This design was run with a modified .lib file in place of the original IHP SG13G2 PDK's. Gate delays, capacitances and power were changed (see the excerpt below), so these are not the results of the original IHP SG13G2. The PDK's .lef, .gds and wire RC files are unchanged.

[config.mk]
export PLATFORM = ihp-sg13g2
export DESIGN_NAME = xgmii_frame_monitor
export DESIGN_NICKNAME = d
export VERILOG_FILES = /design/src/rtl/xgmii_frame_monitor.sv
export SDC_FILE = /design/constraint.sdc
export NUM_CORES = 1
export LEC_CHECK = 0
export ABC_AREA = 0
export BUFFER_PORTS_ARGS = -buffer_cell sg13g2_buf_1
export CORE_MARGIN = 22
export CORE_UTILIZATION = 50
export DETAILED_ROUTE_END_ITERATION = 6
export GPL_TIMING_DRIVEN = 1
export LIB_FILES = /design/modified/sg13g2_stdcell_typ_1p20V_25C.lib
export PLACE_DENSITY = 0.78
export SLEW_MARGIN = 5
export SYNTH_ARGS = -nofsm -noshare
export SYNTH_HDL_FRONTEND = slang
export SYNTH_SLANG_ARGS = --single-unit
[constraint.sdc]
create_clock -name clk -period 8.5 [get_ports clk]
set_clock_uncertainty 0.05 [all_clocks]
set_input_delay 2.125 -clock clk [delete_from_list [all_inputs] [get_ports clk]]
set_output_delay 2.125 -clock clk [all_outputs]
set_load 0.05 [all_outputs]
[src/rtl/xgmii_frame_monitor.sv]
`default_nettype none
// +----------------------------------------------------------------------------+
// | xgmii_frame_monitor                                                        |
// | Passive 64-bit XGMII receive checker: frame length, good/bad, counters.    |
// | Revision: 1.0                                                              |
// +----------------------------------------------------------------------------+
module xgmii_frame_monitor #(
   parameter int MIN_LEN = 71,
   parameter int MAX_LEN = 1525
) (
   input  logic        clk,
   input  logic        rst_n,
   input  logic        clr_i,
   input  logic [63:0] xge_rxd_i,
   input  logic [7:0]  xge_rxc_i,
   output logic        frame_done_o,
   output logic        frame_good_o,
   output logic [15:0] last_len_o,
   output logic [31:0] good_cnt_o,
   output logic [31:0] bad_cnt_o,
   output logic [15:0] proto_err_cnt_o
);

   localparam logic [7:0]  C_CH_S   = 8'hFB;
   localparam logic [7:0]  C_CH_T   = 8'hFD;
   localparam logic [15:0] C_MIN    = MIN_LEN[15:0];
   localparam logic [15:0] C_MAX    = MAX_LEN[15:0];
   localparam logic [15:0] C_SAT    = 16'hFFFF;

   typedef enum logic [0:0] {
      ST_IDLE     = 1'b0,
      ST_IN_FRAME = 1'b1
   } state_t;

   state_t      r_state;
   state_t      w_state_nxt;
   logic [15:0] r_len;
   logic        r_bad;

   logic [7:0]  w_is_t;
   logic        w_s0;
   logic        w_s4;
   logic        w_t_any;
   logic        w_t_lo;
   logic        w_t_hi;
   logic [2:0]  w_t_lane;
   logic [7:0]  w_below_t;

   logic [15:0] w_len_nxt;
   logic        w_bad_nxt;
   logic        w_close;
   logic [15:0] w_close_len;
   logic        w_close_bad;
   logic        w_good;
   logic        w_proto;

   function automatic logic [15:0] sat_add(input logic [15:0] a, input logic [3:0] b);
      logic [16:0] s;
      s = {1'b0, a} + {13'd0, b};
      return s[16] ? C_SAT : s[15:0];
   endfunction

   for (genvar g = 0; g < 8; g++) begin : g_lane
      assign w_is_t[g] = xge_rxc_i[g] && (xge_rxd_i[8*g +: 8] == C_CH_T);
   end

   assign w_s0    = xge_rxc_i[0] && (xge_rxd_i[7:0]   == C_CH_S);
   assign w_s4    = xge_rxc_i[4] && (xge_rxd_i[39:32] == C_CH_S);
   assign w_t_any = |w_is_t;
   assign w_t_lo  = |w_is_t[3:0];
   assign w_t_hi  = |w_is_t[7:5];

   // Lowest-numbered /T/ is the one that terminates: it is first on the wire.
   always_comb begin
      w_t_lane = 3'd0;
      for (int k = 7; k >= 0; k--) begin
         if (w_is_t[k]) begin
            w_t_lane = 3'(k);
         end
      end
   end

   assign w_below_t = (8'd1 << w_t_lane) - 8'd1;

   always_comb begin
      w_state_nxt = r_state;
      w_len_nxt   = r_len;
      w_bad_nxt   = r_bad;
      w_close     = 1'b0;
      w_close_len = r_len;
      w_close_bad = 1'b0;
      w_proto     = 1'b0;
      case (r_state)
         ST_IDLE: begin
            if (w_s0) begin
               if (w_t_any) begin
                  w_close     = 1'b1;
                  w_close_len = {13'd0, w_t_lane} - 16'd1;
                  w_close_bad = 1'b1;
                  w_len_nxt   = 16'd0;
                  w_bad_nxt   = 1'b0;
               end else begin
                  w_state_nxt = ST_IN_FRAME;
                  w_len_nxt   = 16'd7;
                  w_bad_nxt   = |xge_rxc_i[7:1];
               end
            end else if (w_s4) begin
               // A /T/ ahead of the /S/ is still outside any frame.
               w_proto = w_t_lo;
               if (w_t_hi && !w_t_lo) begin
                  w_close     = 1'b1;
                  w_close_len = {13'd0, w_t_lane} - 16'd5;
                  w_close_bad = 1'b1;
                  w_len_nxt   = 16'd0;
                  w_bad_nxt   = 1'b0;
               end else begin
                  w_state_nxt = ST_IN_FRAME;
                  w_len_nxt   = 16'd3;
                  w_bad_nxt   = |xge_rxc_i[7:5];
               end
            end else if (w_t_any) begin
               w_proto = 1'b1;
            end
         end
         ST_IN_FRAME: begin
            if (w_s0) begin
               w_close     = 1'b1;
               w_close_len = r_len;
               w_close_bad = 1'b1;
               w_len_nxt   = 16'd7;
               w_bad_nxt   = |xge_rxc_i[7:1];
            end else if (w_s4 && !w_t_lo) begin
               // Restart mid-word: lanes 0..3 still belong to the old frame.
               w_close     = 1'b1;
               w_close_len = sat_add(r_len, 4'd4);
               w_close_bad = 1'b1;
               w_len_nxt   = 16'd3;
               w_bad_nxt   = |xge_rxc_i[7:5];
            end else if (w_t_any) begin
               w_close     = 1'b1;
               w_close_len = sat_add(r_len, {1'b0, w_t_lane});
               w_close_bad = r_bad | (|(xge_rxc_i & w_below_t));
               if (w_s4) begin
                  w_len_nxt = 16'd3;
                  w_bad_nxt = |xge_rxc_i[7:5];
               end else begin
                  w_state_nxt = ST_IDLE;
                  w_len_nxt   = 16'd0;
                  w_bad_nxt   = 1'b0;
               end
            end else begin
               w_len_nxt = sat_add(r_len, 4'd8);
               w_bad_nxt = r_bad | (|xge_rxc_i);
            end
         end
         default: begin
            w_state_nxt = ST_IDLE;
            w_len_nxt   = 16'd0;
            w_bad_nxt   = 1'b0;
         end
      endcase
   end

   assign w_good = !w_close_bad && (w_close_len >= C_MIN) && (w_close_len <= C_MAX);

   always_ff @(posedge clk or negedge rst_n) begin
      if (!rst_n) begin
         r_state <= ST_IDLE;
      end else begin
         r_state <= w_state_nxt;
      end
   end

   always_ff @(posedge clk or negedge rst_n) begin
      if (!rst_n) begin
         r_len           <= 16'd0;
         r_bad           <= 1'b0;
         frame_done_o    <= 1'b0;
         frame_good_o    <= 1'b0;
         last_len_o      <= 16'd0;
         good_cnt_o      <= 32'd0;
         bad_cnt_o       <= 32'd0;
         proto_err_cnt_o <= 16'd0;
      end else begin
         r_len        <= w_len_nxt;
         r_bad        <= w_bad_nxt;
         frame_done_o <= w_close;
         frame_good_o <= w_close & w_good;
         // Clear wins over a same-cycle close; the pulse above still fires.
         if (clr_i) begin
            last_len_o      <= 16'd0;
            good_cnt_o      <= 32'd0;
            bad_cnt_o       <= 32'd0;
            proto_err_cnt_o <= 16'd0;
         end else begin
            if (w_close) begin
               last_len_o <= w_close_len;
               if (w_good) begin
                  good_cnt_o <= good_cnt_o + 32'd1;
               end else begin
                  bad_cnt_o <= bad_cnt_o + 32'd1;
               end
            end
            if (w_proto && (proto_err_cnt_o != C_SAT)) begin
               proto_err_cnt_o <= proto_err_cnt_o + 16'd1;
            end
         end
      end
   end

endmodule
`default_nettype wire

[ihp-sg13g2_excerpts/config.mk]
# From ihp-sg13g2/config.mk (excerpt)
# A value set with ?= is a default, which the design's own settings replace.
export DONT_USE_CELLS += \
sg13g2_lgcp_1 \
sg13g2_sighold \
sg13g2_slgcp_1 \
sg13g2_dfrbp_2
export CORE_MARGIN ?= 17.5
export PLACE_DENSITY ?= 0.65
export MIN_ROUTING_LAYER    ?= Metal2
export MAX_ROUTING_LAYER    ?= Metal5
[ihp-sg13g2_excerpts/tech.lef]
# From ihp-sg13g2/lef/sg13g2_tech.lef (excerpt)
LAYER Metal1
  TYPE ROUTING ;
  DIRECTION HORIZONTAL ;
  PITCH 0.42 ;
  WIDTH 0.16 ;
END Metal1
LAYER Metal2
  TYPE ROUTING ;
  DIRECTION VERTICAL ;
  PITCH 0.48 ;
  WIDTH 0.20 ;
END Metal2
LAYER Metal3
  TYPE ROUTING ;
  DIRECTION HORIZONTAL ;
  PITCH 0.42 ;
  WIDTH 0.20 ;
END Metal3
LAYER Metal4
  TYPE ROUTING ;
  DIRECTION VERTICAL ;
  PITCH 0.48 ;
  WIDTH 0.20 ;
END Metal4
LAYER Metal5
  TYPE ROUTING ;
  DIRECTION HORIZONTAL ;
  PITCH 0.42 ;
  WIDTH 0.20 ;
END Metal5
# From ihp-sg13g2/lef/sg13g2_stdcell.lef (excerpt)
SITE CoreSite
  CLASS CORE ;
  SIZE 0.48 BY 3.78 ;
END CoreSite
[ihp-sg13g2_excerpts/setRC.tcl]
# From ihp-sg13g2/setRC.tcl (excerpt)
# kohm/um and pF/um, for estimates until the routed wires are extracted.
set_layer_rc -layer Metal2 -resistance 2.53519E-03 -capacitance 1.69121E-04
set_layer_rc -layer Metal3 -resistance 1.54329E-03 -capacitance 1.82832E-04
set_layer_rc -layer Metal4 -resistance 6.31424E-04 -capacitance 1.66454E-04
set_layer_rc -layer Metal5 -resistance 6.84051E-04 -capacitance 8.57431E-05
set_wire_rc -signal -resistance 2.07259E-03 -capacitance 1.73072E-04
set_wire_rc -clock -resistance 2.48603E-03 -capacitance 1.44812E-04
[ihp-sg13g2_excerpts/modified/cells.lib]
/* modified .lib (not the original values) */
/* Excerpt of the modified library that the flow read. It holds, for a selection of cell families,
   the type with the most instances after synthesis. It also covers part of the worst setup path
   after layout. Delay tables are given for some arcs of that path, cut to the rows and columns near
   its slews and loads. Where several tables fit an arc's edges, the slowest sets its delay; tables
   that set no delay on this path are left out. The other tables are samples, cut to their first
   index points. Other cells, attributes and tables are omitted. */
/* /design/modified/sg13g2_stdcell_typ_1p20V_25C.lib (modified) */
library (sg13g2_stdcell_typ_1p20V_25C) {
  delay_model : table_lookup;
  capacitive_load_unit (1,pf);
  leakage_power_unit : "1pW";
  time_unit : "1ns";
  voltage_unit : "1V";
  input_threshold_pct_fall : 50;
  input_threshold_pct_rise : 50;
  nom_voltage : 1.2;
  output_threshold_pct_fall : 50;
  output_threshold_pct_rise : 50;
  slew_lower_threshold_pct_fall : 20;
  slew_lower_threshold_pct_rise : 20;
  slew_upper_threshold_pct_fall : 80;
  slew_upper_threshold_pct_rise : 80;
  power_lut_template (POWER_7x7ds1) {
    variable_1 : input_transition_time;
    variable_2 : total_output_net_capacitance;
  }
  lu_table_template (TIMING_DELAY_7x7ds1) {
    variable_1 : input_net_transition;
    variable_2 : total_output_net_capacitance;
  }
  power_lut_template (passive_POWER_7x1ds1) {
    variable_1 : input_transition_time;
  }
  cell (sg13g2_a21oi_1) {
    area : 9.072;
    cell_leakage_power : 57.2385;
    pin (Y) {
      direction : "output";
      function : "!((A1*A2)+B1)";
    }
    pin (A1) {
      direction : "input";
      capacitance : 0.00265225;
    }
    pin (A2) {
      direction : "input";
      capacitance : 0.00268355;
    }
    pin (B1) {
      direction : "input";
      capacitance : 0.0025329;
    }
  }
  cell (sg13g2_a221oi_1) {
    area : 14.5152;
    pin (Y) {
      direction : "output";
      function : "!((A1*A2)+(B1*B2)+C1)";
      timing () {
        related_pin : "C1";
        timing_sense : negative_unate;
        timing_type : combinational;
        when : "(!A1 * !A2 * B1 * !B2)";
        cell_rise (TIMING_DELAY_7x7ds1) {
          index_1 ("0.0966, 0.174");
          index_2 ("0.001, 0.0234");
          values ( \
            "0.115111, 0.335632", \
            "0.140987, 0.376999" \
          );
        }
      }
    }
    pin (A1) {
      direction : "input";
      capacitance : 0.00261056;
    }
    pin (A2) {
      direction : "input";
      capacitance : 0.00264217;
    }
    pin (B1) {
      direction : "input";
      capacitance : 0.00257359;
    }
    pin (B2) {
      direction : "input";
      capacitance : 0.00265812;
    }
    pin (C1) {
      direction : "input";
      capacitance : 0.00251319;
    }
  }
  cell (sg13g2_and2_1) {
    area : 9.072;
    cell_leakage_power : 77.0616;
    pin (X) {
      direction : "output";
      function : "(A*B)";
      timing () {
        related_pin : "A";
        timing_sense : positive_unate;
        timing_type : combinational;
        cell_rise (TIMING_DELAY_7x7ds1) {
          index_1 ("0.0186, 0.0966");
          index_2 ("0.001, 0.0234");
          values ( \
            "0.0590048, 0.120223", \
            "0.0876536, 0.149738" \
          );
        }
      }
    }
    pin (A) {
      direction : "input";
      capacitance : 0.00264426;
    }
    pin (B) {
      direction : "input";
      capacitance : 0.00263756;
    }
  }
  cell (sg13g2_buf_1) {
    area : 7.2576;
    cell_leakage_power : 81.6346;
    pin (X) {
      direction : "output";
      function : "A";
      timing () {
        related_pin : "A";
        timing_sense : positive_unate;
        timing_type : combinational;
        cell_rise (TIMING_DELAY_7x7ds1) {
          index_1 ("0.0186, 0.0966, 0.174, 0.3294");
          index_2 ("0.001, 0.0234, 0.039");
          values ( \
            "0.0387667, 0.0899457, 0.123935", \
            "0.06472, 0.116398, 0.150443", \
            "0.0809546, 0.133208, 0.167188", \
            "0.103668, 0.158109, 0.192025" \
          );
        }
      }
    }
    pin (A) {
      direction : "input";
      capacitance : 0.00298767;
    }
  }
  cell (sg13g2_dfrbpq_1) {
    area : 48.9888;
    cell_leakage_power : 382.887;
    pin (Q) {
      direction : "output";
      function : "IQ";
      timing () {
        related_pin : "CLK";
        timing_sense : non_unate;
        timing_type : rising_edge;
        cell_rise (TIMING_DELAY_7x7ds1) {
          index_1 ("0.0186, 0.0966, 0.174");
          index_2 ("0.001, 0.0234, 0.039");
          values ( \
            "0.198516, 0.281376, 0.336387", \
            "0.246231, 0.329822, 0.38498", \
            "0.278831, 0.362268, 0.417412" \
          );
        }
      }
    }
    pin (CLK) {
      direction : "input";
      capacitance : 0.00243732;
      internal_power () {
        rise_power (passive_POWER_7x1ds1) {
          index_1 ("0.0186, 0.0966, 0.174");
          values ( \
            "0.0130352, 0.0125794, 0.0126105" \
          );
        }
      }
    }
    pin (D) {
      direction : "input";
      capacitance : 0.00124927;
    }
    pin (RESET_B) {
      direction : "input";
      capacitance : 0.00447626;
    }
    ff (IQ,IQN) {
      clear : "RESET_B'";
      clocked_on : "CLK";
      next_state : "D";
    }
  }
  cell (sg13g2_inv_1) {
    area : 5.4432;
    cell_leakage_power : 30.8716;
    pin (Y) {
      direction : "output";
      function : "!(A)";
      timing () {
        related_pin : "A";
        timing_sense : negative_unate;
        timing_type : combinational;
        cell_rise (TIMING_DELAY_7x7ds1) {
          index_1 ("0.0186, 0.0966, 0.174");
          index_2 ("0.001, 0.0234");
          values ( \
            "0.0170687, 0.0704644", \
            "0.0330617, 0.105725", \
            "0.0410512, 0.133655" \
          );
        }
      }
    }
    pin (A) {
      direction : "input";
      capacitance : 0.00338359;
    }
  }
  cell (sg13g2_mux2_1) {
    area : 18.144;
    cell_leakage_power : 231.559;
    pin (X) {
      direction : "output";
      function : "(!S*A0)+(S*A1)";
      timing () {
        related_pin : "S";
        timing_sense : negative_unate;
        timing_type : combinational;
        when : "(A0 * !A1)";
        cell_rise (TIMING_DELAY_7x7ds1) {
          index_1 ("0.0186, 0.0966, 0.174");
          index_2 ("0.001, 0.0234");
          values ( \
            "0.120184, 0.192196", \
            "0.154818, 0.226937", \
            "0.176356, 0.248449" \
          );
        }
      }
      internal_power () {
        related_pin : "S";
        rise_power (POWER_7x7ds1) {
          index_1 ("0.0186, 0.0966");
          index_2 ("0.001, 0.0234, 0.039");
          values ( \
            "0.00707988, 0.00737675, 0.0073982", \
            "0.00700864, 0.00729045, 0.007336" \
          );
        }
      }
    }
    pin (A0) {
      direction : "input";
      capacitance : 0.00336447;
    }
    pin (A1) {
      direction : "input";
      capacitance : 0.00349038;
    }
    pin (S) {
      direction : "input";
      capacitance : 0.00611088;
    }
  }
  cell (sg13g2_nand3_1) {
    area : 9.072;
    cell_leakage_power : 50.5672;
    pin (Y) {
      direction : "output";
      function : "!(A*B*C)";
    }
    pin (A) {
      direction : "input";
      capacitance : 0.00267819;
    }
    pin (B) {
      direction : "input";
      capacitance : 0.00279883;
    }
    pin (C) {
      direction : "input";
      capacitance : 0.00277063;
    }
  }
  cell (sg13g2_nand4_1) {
    area : 10.8864;
    pin (Y) {
      direction : "output";
      function : "!(A*B*C*D)";
      timing () {
        related_pin : "D";
        timing_sense : negative_unate;
        timing_type : combinational;
        cell_fall (TIMING_DELAY_7x7ds1) {
          index_1 ("0.0186, 0.0966, 0.174, 0.3294");
          index_2 ("0.001, 0.0234, 0.039");
          values ( \
            "0.0962293, 0.302632, 0.444789", \
            "0.126201, 0.336383, 0.478958", \
            "0.14674, 0.363586, 0.506785", \
            "0.176888, 0.410657, 0.557458" \
          );
        }
      }
    }
    pin (A) {
      direction : "input";
      capacitance : 0.00267006;
    }
    pin (B) {
      direction : "input";
      capacitance : 0.00279962;
    }
    pin (C) {
      direction : "input";
      capacitance : 0.00281704;
    }
    pin (D) {
      direction : "input";
      capacitance : 0.00278939;
    }
  }
  cell (sg13g2_nor2_1) {
    area : 7.2576;
    cell_leakage_power : 67.168;
    pin (Y) {
      direction : "output";
      function : "!(A+B)";
      timing () {
        related_pin : "B";
        timing_sense : negative_unate;
        timing_type : combinational;
        cell_fall (TIMING_DELAY_7x7ds1) {
          index_1 ("0.6408, 1.263, 2.5074");
          index_2 ("0.001, 0.0234");
          values ( \
            "0.124, 0.398715", \
            "0.154808, 0.545857", \
            "0.186166, 0.731756" \
          );
        }
      }
      internal_power () {
        related_pin : "B";
        rise_power (POWER_7x7ds1) {
          index_1 ("0.0186, 0.0966, 0.174");
          index_2 ("0.001, 0.0234");
          values ( \
            "0.00163174, 0.00193694", \
            "0.00157081, 0.00175191", \
            "0.00168337, 0.00173576" \
          );
        }
      }
    }
    pin (A) {
      direction : "input";
      capacitance : 0.00310149;
    }
    pin (B) {
      direction : "input";
      capacitance : 0.00297744;
    }
  }
  cell (sg13g2_o21ai_1) {
    area : 9.072;
    cell_leakage_power : 64.5864;
    pin (Y) {
      direction : "output";
      function : "!((A1+A2)*B1)";
      timing () {
        related_pin : "A1";
        timing_sense : negative_unate;
        timing_type : combinational;
        cell_rise (TIMING_DELAY_7x7ds1) {
          index_1 ("0.0186, 0.0966, 0.174");
          index_2 ("0.001, 0.0234");
          values ( \
            "0.0888992, 0.297424", \
            "0.126813, 0.340523", \
            "0.151466, 0.377407" \
          );
        }
      }
    }
    pin (A1) {
      direction : "input";
      capacitance : 0.00333783;
    }
    pin (A2) {
      direction : "input";
      capacitance : 0.00330719;
    }
    pin (B1) {
      direction : "input";
      capacitance : 0.00317753;
    }
  }
  cell (sg13g2_or4_1) {
    area : 14.5152;
    cell_leakage_power : 117.904;
    pin (X) {
      direction : "output";
      function : "(A+B+C+D)";
      timing () {
        related_pin : "A";
        timing_sense : positive_unate;
        timing_type : combinational;
        cell_rise (TIMING_DELAY_7x7ds1) {
          index_1 ("0.0186, 0.0966");
          index_2 ("0.001, 0.0234");
          values ( \
            "0.06755, 0.137191", \
            "0.11063, 0.180118" \
          );
        }
      }
    }
    pin (A) {
      direction : "input";
      capacitance : 0.00271724;
    }
    pin (B) {
      direction : "input";
      capacitance : 0.00262201;
    }
    pin (C) {
      direction : "input";
      capacitance : 0.00258761;
    }
    pin (D) {
      direction : "input";
      capacitance : 0.0025014;
    }
  }
  cell (sg13g2_xnor2_1) {
    area : 14.5152;
    cell_leakage_power : 157.761;
    pin (Y) {
      direction : "output";
      function : "!(A^B)";
      timing () {
        related_pin : "A";
        timing_sense : non_unate;
        timing_type : combinational;
        cell_rise (TIMING_DELAY_7x7ds1) {
          index_1 ("0.0186, 0.0966");
          index_2 ("0.001, 0.0234");
          values ( \
            "0.0625555, 0.214377", \
            "0.0942285, 0.25137" \
          );
        }
      }
    }
    pin (A) {
      direction : "input";
      capacitance : 0.0069148;
    }
    pin (B) {
      direction : "input";
      capacitance : 0.00625862;
    }
  }
}
Results with the modified .lib:
# The excerpt's cells in the synthesized netlist

Instances and area:

| library cell                  | count | area of all instances (µm²) |
|---|---|---|
| nor2_1                        | 154   | 1117.7 |
| dfrbpq_1                      | 115   | 5633.7 |
| buf_1                         | 74    | 537.1 |
| nand3_1                       | 73    | 662.3 |
| mux2_1                        | 62    | 1124.9 |
| a21oi_1                       | 55    | 499.0 |
| o21ai_1                       | 53    | 480.8 |
| nand4_1                       | 41    | 446.3 |
| inv_1                         | 37    | 201.4 |
| and2_1                        | 30    | 272.2 |
| a221oi_1                      | 17    | 246.8 |
| xnor2_1                       | 14    | 203.2 |
| or4_1                         | 11    | 159.7 |
| types not in the excerpt (20) | 318   | 3359.8 |
| total                         | 1054  | 14944.7 |

# Cell delays on the worst setup path of the routed design

Extracted parasitics: loads include the wires, and delays are computed at the effective capacitance, not at the whole load.

Kind: input-to-reg
Arrival at the input port: 2.1250 ns

Arc by arc:

| library cell | arc    | edge in and out | input wire delay (ns) | input transition (ns) | fanout | load (pF) | cell delay (ns) | output arrival (ns) |
|---|---|---|---|---|---|---|---|---|
| buf_1        | A->X   | rise->rise      | 0.0001                | 0.0001                | 1      | 0.0046    | 0.0407          | 2.1658 |
| nand4_1      | D->Y   | rise->fall      | 0.0000                | 0.0213                | 4      | 0.0189    | 0.2621          | 2.4280 |
| nor4_1       | C->Y   | fall->rise      | 0.0003                | 0.2694                | 8      | 0.0427    | 0.9567          | 3.3849 |
| nor2_1       | B->Y   | rise->fall      | 0.0009                | 1.0610                | 5      | 0.0188    | 0.4256          | 3.8114 |
| a22oi_1      | B1->Y  | fall->rise      | 0.0001                | 0.3512                | 7      | 0.0377    | 0.5406          | 4.3521 |
| nand2b_1     | A_N->Y | rise->rise      | 0.0007                | 0.4826                | 1      | 0.0032    | 0.1891          | 4.5419 |
| nand4_1      | D->Y   | rise->fall      | 0.0000                | 0.0556                | 2      | 0.0079    | 0.1748          | 4.7167 |
| nor4_1       | C->Y   | fall->rise      | 0.0001                | 0.1486                | 1      | 0.0055    | 0.2663          | 4.9831 |
| nand4_1      | D->Y   | rise->fall      | 0.0001                | 0.2312                | 1      | 0.0049    | 0.1967          | 5.1798 |
| a221oi_1     | C1->Y  | fall->rise      | 0.0000                | 0.1601                | 3      | 0.0119    | 0.2496          | 5.4295 |
| buf_1        | A->X   | rise->rise      | 0.0002                | 0.2717                | 8      | 0.0299    | 0.1626          | 5.5922 |
| buf_1        | A->X   | rise->rise      | 0.0005                | 0.1004                | 7      | 0.0310    | 0.1337          | 5.7263 |
| buf_1        | A->X   | rise->rise      | 0.0004                | 0.1032                | 6      | 0.0264    | 0.1242          | 5.8510 |
| buf_1        | A->X   | rise->rise      | 0.0003                | 0.0888                | 8      | 0.0320    | 0.1322          | 5.9834 |
| nand3_1      | B->Y   | rise->fall      | 0.0005                | 0.1062                | 1      | 0.0092    | 0.1562          | 6.1401 |
| mux2_1       | S->X   | fall->rise      | 0.0001                | 0.1620                | 1      | 0.0052    | 0.1864          | 6.3267 |

Data arrival time: 6.3267 ns
Data required time: 8.6037 ns
Setup slack: 2.2770 ns

Results with the modified .lib:
==> flow_summary.yaml <==
status:
  outcome: "complete, but fails checks"
  violations: "fanout limit"
run:
  timing.max_cap.violations: 0
worst_hold_path:
  hp-class: "reg -> reg"
  hp-start: "r_len[14]$_DFFE_PN0P_"
  worstHoldEndpoint: "r_len[14]$_DFFE_PN0P_"
  hold_depth: 2
final_layout:
  diodes: 0
  nets: 1362
  design_area_um2: 17800
  drive_gt1_share_pct: 4.70
  fillers: 1560
  utilization_pct: 60.6
  synthToLayoutAreaGrowth_pct: 19.1
critical_path:
  reg2reg_slack_ps: 4480
  r2r_end: "good_cnt_o[5]$_DFFE_PN0P_"
  startpoint_type: "input pin"
  crit_fanout: 8
  crit_arrival_ps: 6330
  ff2ff_path_depth: 16
  end_kind: "register"
  r2r-start: "r_len[5]$_DFFE_PN0P_"
  path_class: "in -> reg"
  required_ps: 8600
detailed_routing:
  drt_pass1_iterations: 4
  dr.first_iter.drc_count: 588
  drt-total-wl_mm: 35.7
  vias: 8501
  remaining_drc_errors: 0
  ant_nets: 0
  avgRoutedWirePerCell_um: 27.5
  via_per_inst: 6.55
sta:
  hold_viol: 0
  finalSetupTns_ps: 0
  setup_ws_ps: 2280
  tightestPinTransition_ps: 1060
  finalSetupViolations: 0
  drv_fanout: 1
  period_share_pct: 73.2
  fmax_ghz: 0.161
  rsz0062_at_grt: "false"
  period_needed_ps: 6220
  slew_headroom_pct: 57.7
  drv_slew: 0
clocking:
  numCtsBuffers: 49
  cts_sinks: 115
  clk_pin_slew_ps: 20
  clk_path_buf_depth: 3
  cts_max_level: 5
  cts_resized: 0
  cts_root_buf: "buf_8"
  cts_tree: "built"
  cts_setup_buffers: 0
  cts.hold.buffers_added: 0
  insertion_delay_ps: 320
power:
  powerDensity_nw_per_um2: 101
  power_mw: 1.80
  leakage_nw: 528
  peakVddDrop_mv: 2.76
place:
  placed_area_um2: 16200
  gp_congestion: 0.585
  pre_cts_ws_ps: 2200
  dpl.hpwl_mm: 28.3
  io_buffers: 172
global_routing:
  metal2_usage_pct: 25.9
  grt_use_metal4_pct: 0.543
  busiest_layer: "Metal2"
  antenna_found_initial: 0
  grt_pass1_vias: 8371
  grt-ovfl-total: 0
  metal3_usage_pct: 14.9
  grt_first_pass_wirelength_mm: 56.0
  grt_max_degree: 17
  grt_usage_pct: 10.0
die:
  dieArea_um2: 47000
  fp.dieH_um: 217
  boundaryPins: 173
  start_util_pct: 50.8
  fp.dieW_um: 217
  num_rows: 45
  core_area_um2: 29400
  taps: 0
synth:
  synth.most_common_cell: "nor2_1"
  yosysSeqAreaShare_pct: 37.7
  synth.top_cell.area_share_pct: 37.7
  synth_commonest_cells: "154 x nor2_1, 115 x dfrbpq_1, 74 x buf_1"
  yosys.area.top_type: "dfrbpq_1"
  ys_warn_count: 1
  syn_inst: 1054
  synthTopCellsByArea: "dfrbpq_1 38%, mux2_1 7.5%, nor2_1 7.5%, nand3_1 4.4%, buf_1 3.6%"
  ys.flop_type: "dfrbpq_1"
  ys_types: 33
  postSynthNetCount: 1129
  syn-cell-area_um2: 14900
  avgSynthCellArea_um2: 14.2
  ys_ff_latch: 115
[worst max-delay path by stage]
stage,end,cells after the start,startpoint,slack [ps]
global route,good_cnt_o[5]$_DFFE_PN0P_,16,xge_rxd_i[4],1990
floorplan,bad_cnt_o[21]$_DFFE_PN0P_,15,xge_rxd_i[39],3560
global placement,good_cnt_o[8]$_DFFE_PN0P_,19,xge_rxd_i[39],2330
detailed placement,good_cnt_o[31]$_DFFE_PN0P_,16,xge_rxd_i[7],2200
CTS,good_cnt_o[5]$_DFFE_PN0P_,16,xge_rxd_i[7],2490
finish,good_cnt_o[5]$_DFFE_PN0P_,16,xge_rxd_i[7],2280
[power breakdown]
group          internal, mW  total [mW]  switching, mW
clock network         0.431       0.674          0.243
logic                0.0691       0.217          0.148
registers             0.892       0.904         0.0122
[flip-flops by register name, summed over array words and instances, names as in the netlist]
register / cells
bad_cnt_o: 32
good_cnt_o: 32
last_len_o: 16
proto_err_cnt_o: 16
r_len: 15
frame_done_o: 1
frame_good_o: 1
r_bad: 1
r_state: 1
[layout by cell type, fill, tap and decap left out, drive strengths merged]
cell type	instances
buf	328
nor2	155
dfrbpq	115
nand3	73
mux2	62
nor2b	57
a21oi	56
nor3	53
o21ai	53
nand2	52
nand4	41
inv	37
and2	30
nor4	27
a21o	24
a221oi	17
nand2b	15
and3	15
xnor2	14
and4	13
a22oi	13
or4	11
nand3b	11
or3	10
xor2	10
or2	6
[critical path: stages]
cell      delay, ps
buf_1            40
nand4_1         260
nor4_1          960
nor2_1          430
a22oi_1         540
nand2b_1        190
nand4_1         170
nor4_1          270
nand4_1         200
a221oi_1        250
buf_1           160
buf_1           130
buf_1           120
buf_1           130
nand3_1         160
mux2_1          190
[per-stage QoR]
step,instances,hold WS [ps]
floorplan,1054,322
global placement,1236,304
detailed placement,1236,332
CTS,1298,341
global route,1298,365
finish,1298,340
[per-layer routing]
layer	wire length [µm]	vias to the layer above
Metal1	-	4282
Metal2	18800	3911
Metal3	15000	303
Metal4	1940	5
Metal5	13	-
[cells by family (layout without fill, tap and decap cells)]
group	Yosys count	in the layout	synth area share [%]
compound gates	163	163	11.3
flops	115	115	37.7
buf+inv	121	365	5.85
simple gates	569	569	35.3
xor+xnor	24	24	2.33
mux	62	62	7.53
[cell type report]
class                   count  area [µm²]  area share (%)
multi-input cells         818        8440            47.4
inverters                  37         201            1.13
clock buffers              62        1600            8.98
flip-flops and latches    115        5630            31.6
repair buffers            266        1930            10.8
(Power assumes the default switching activity.)
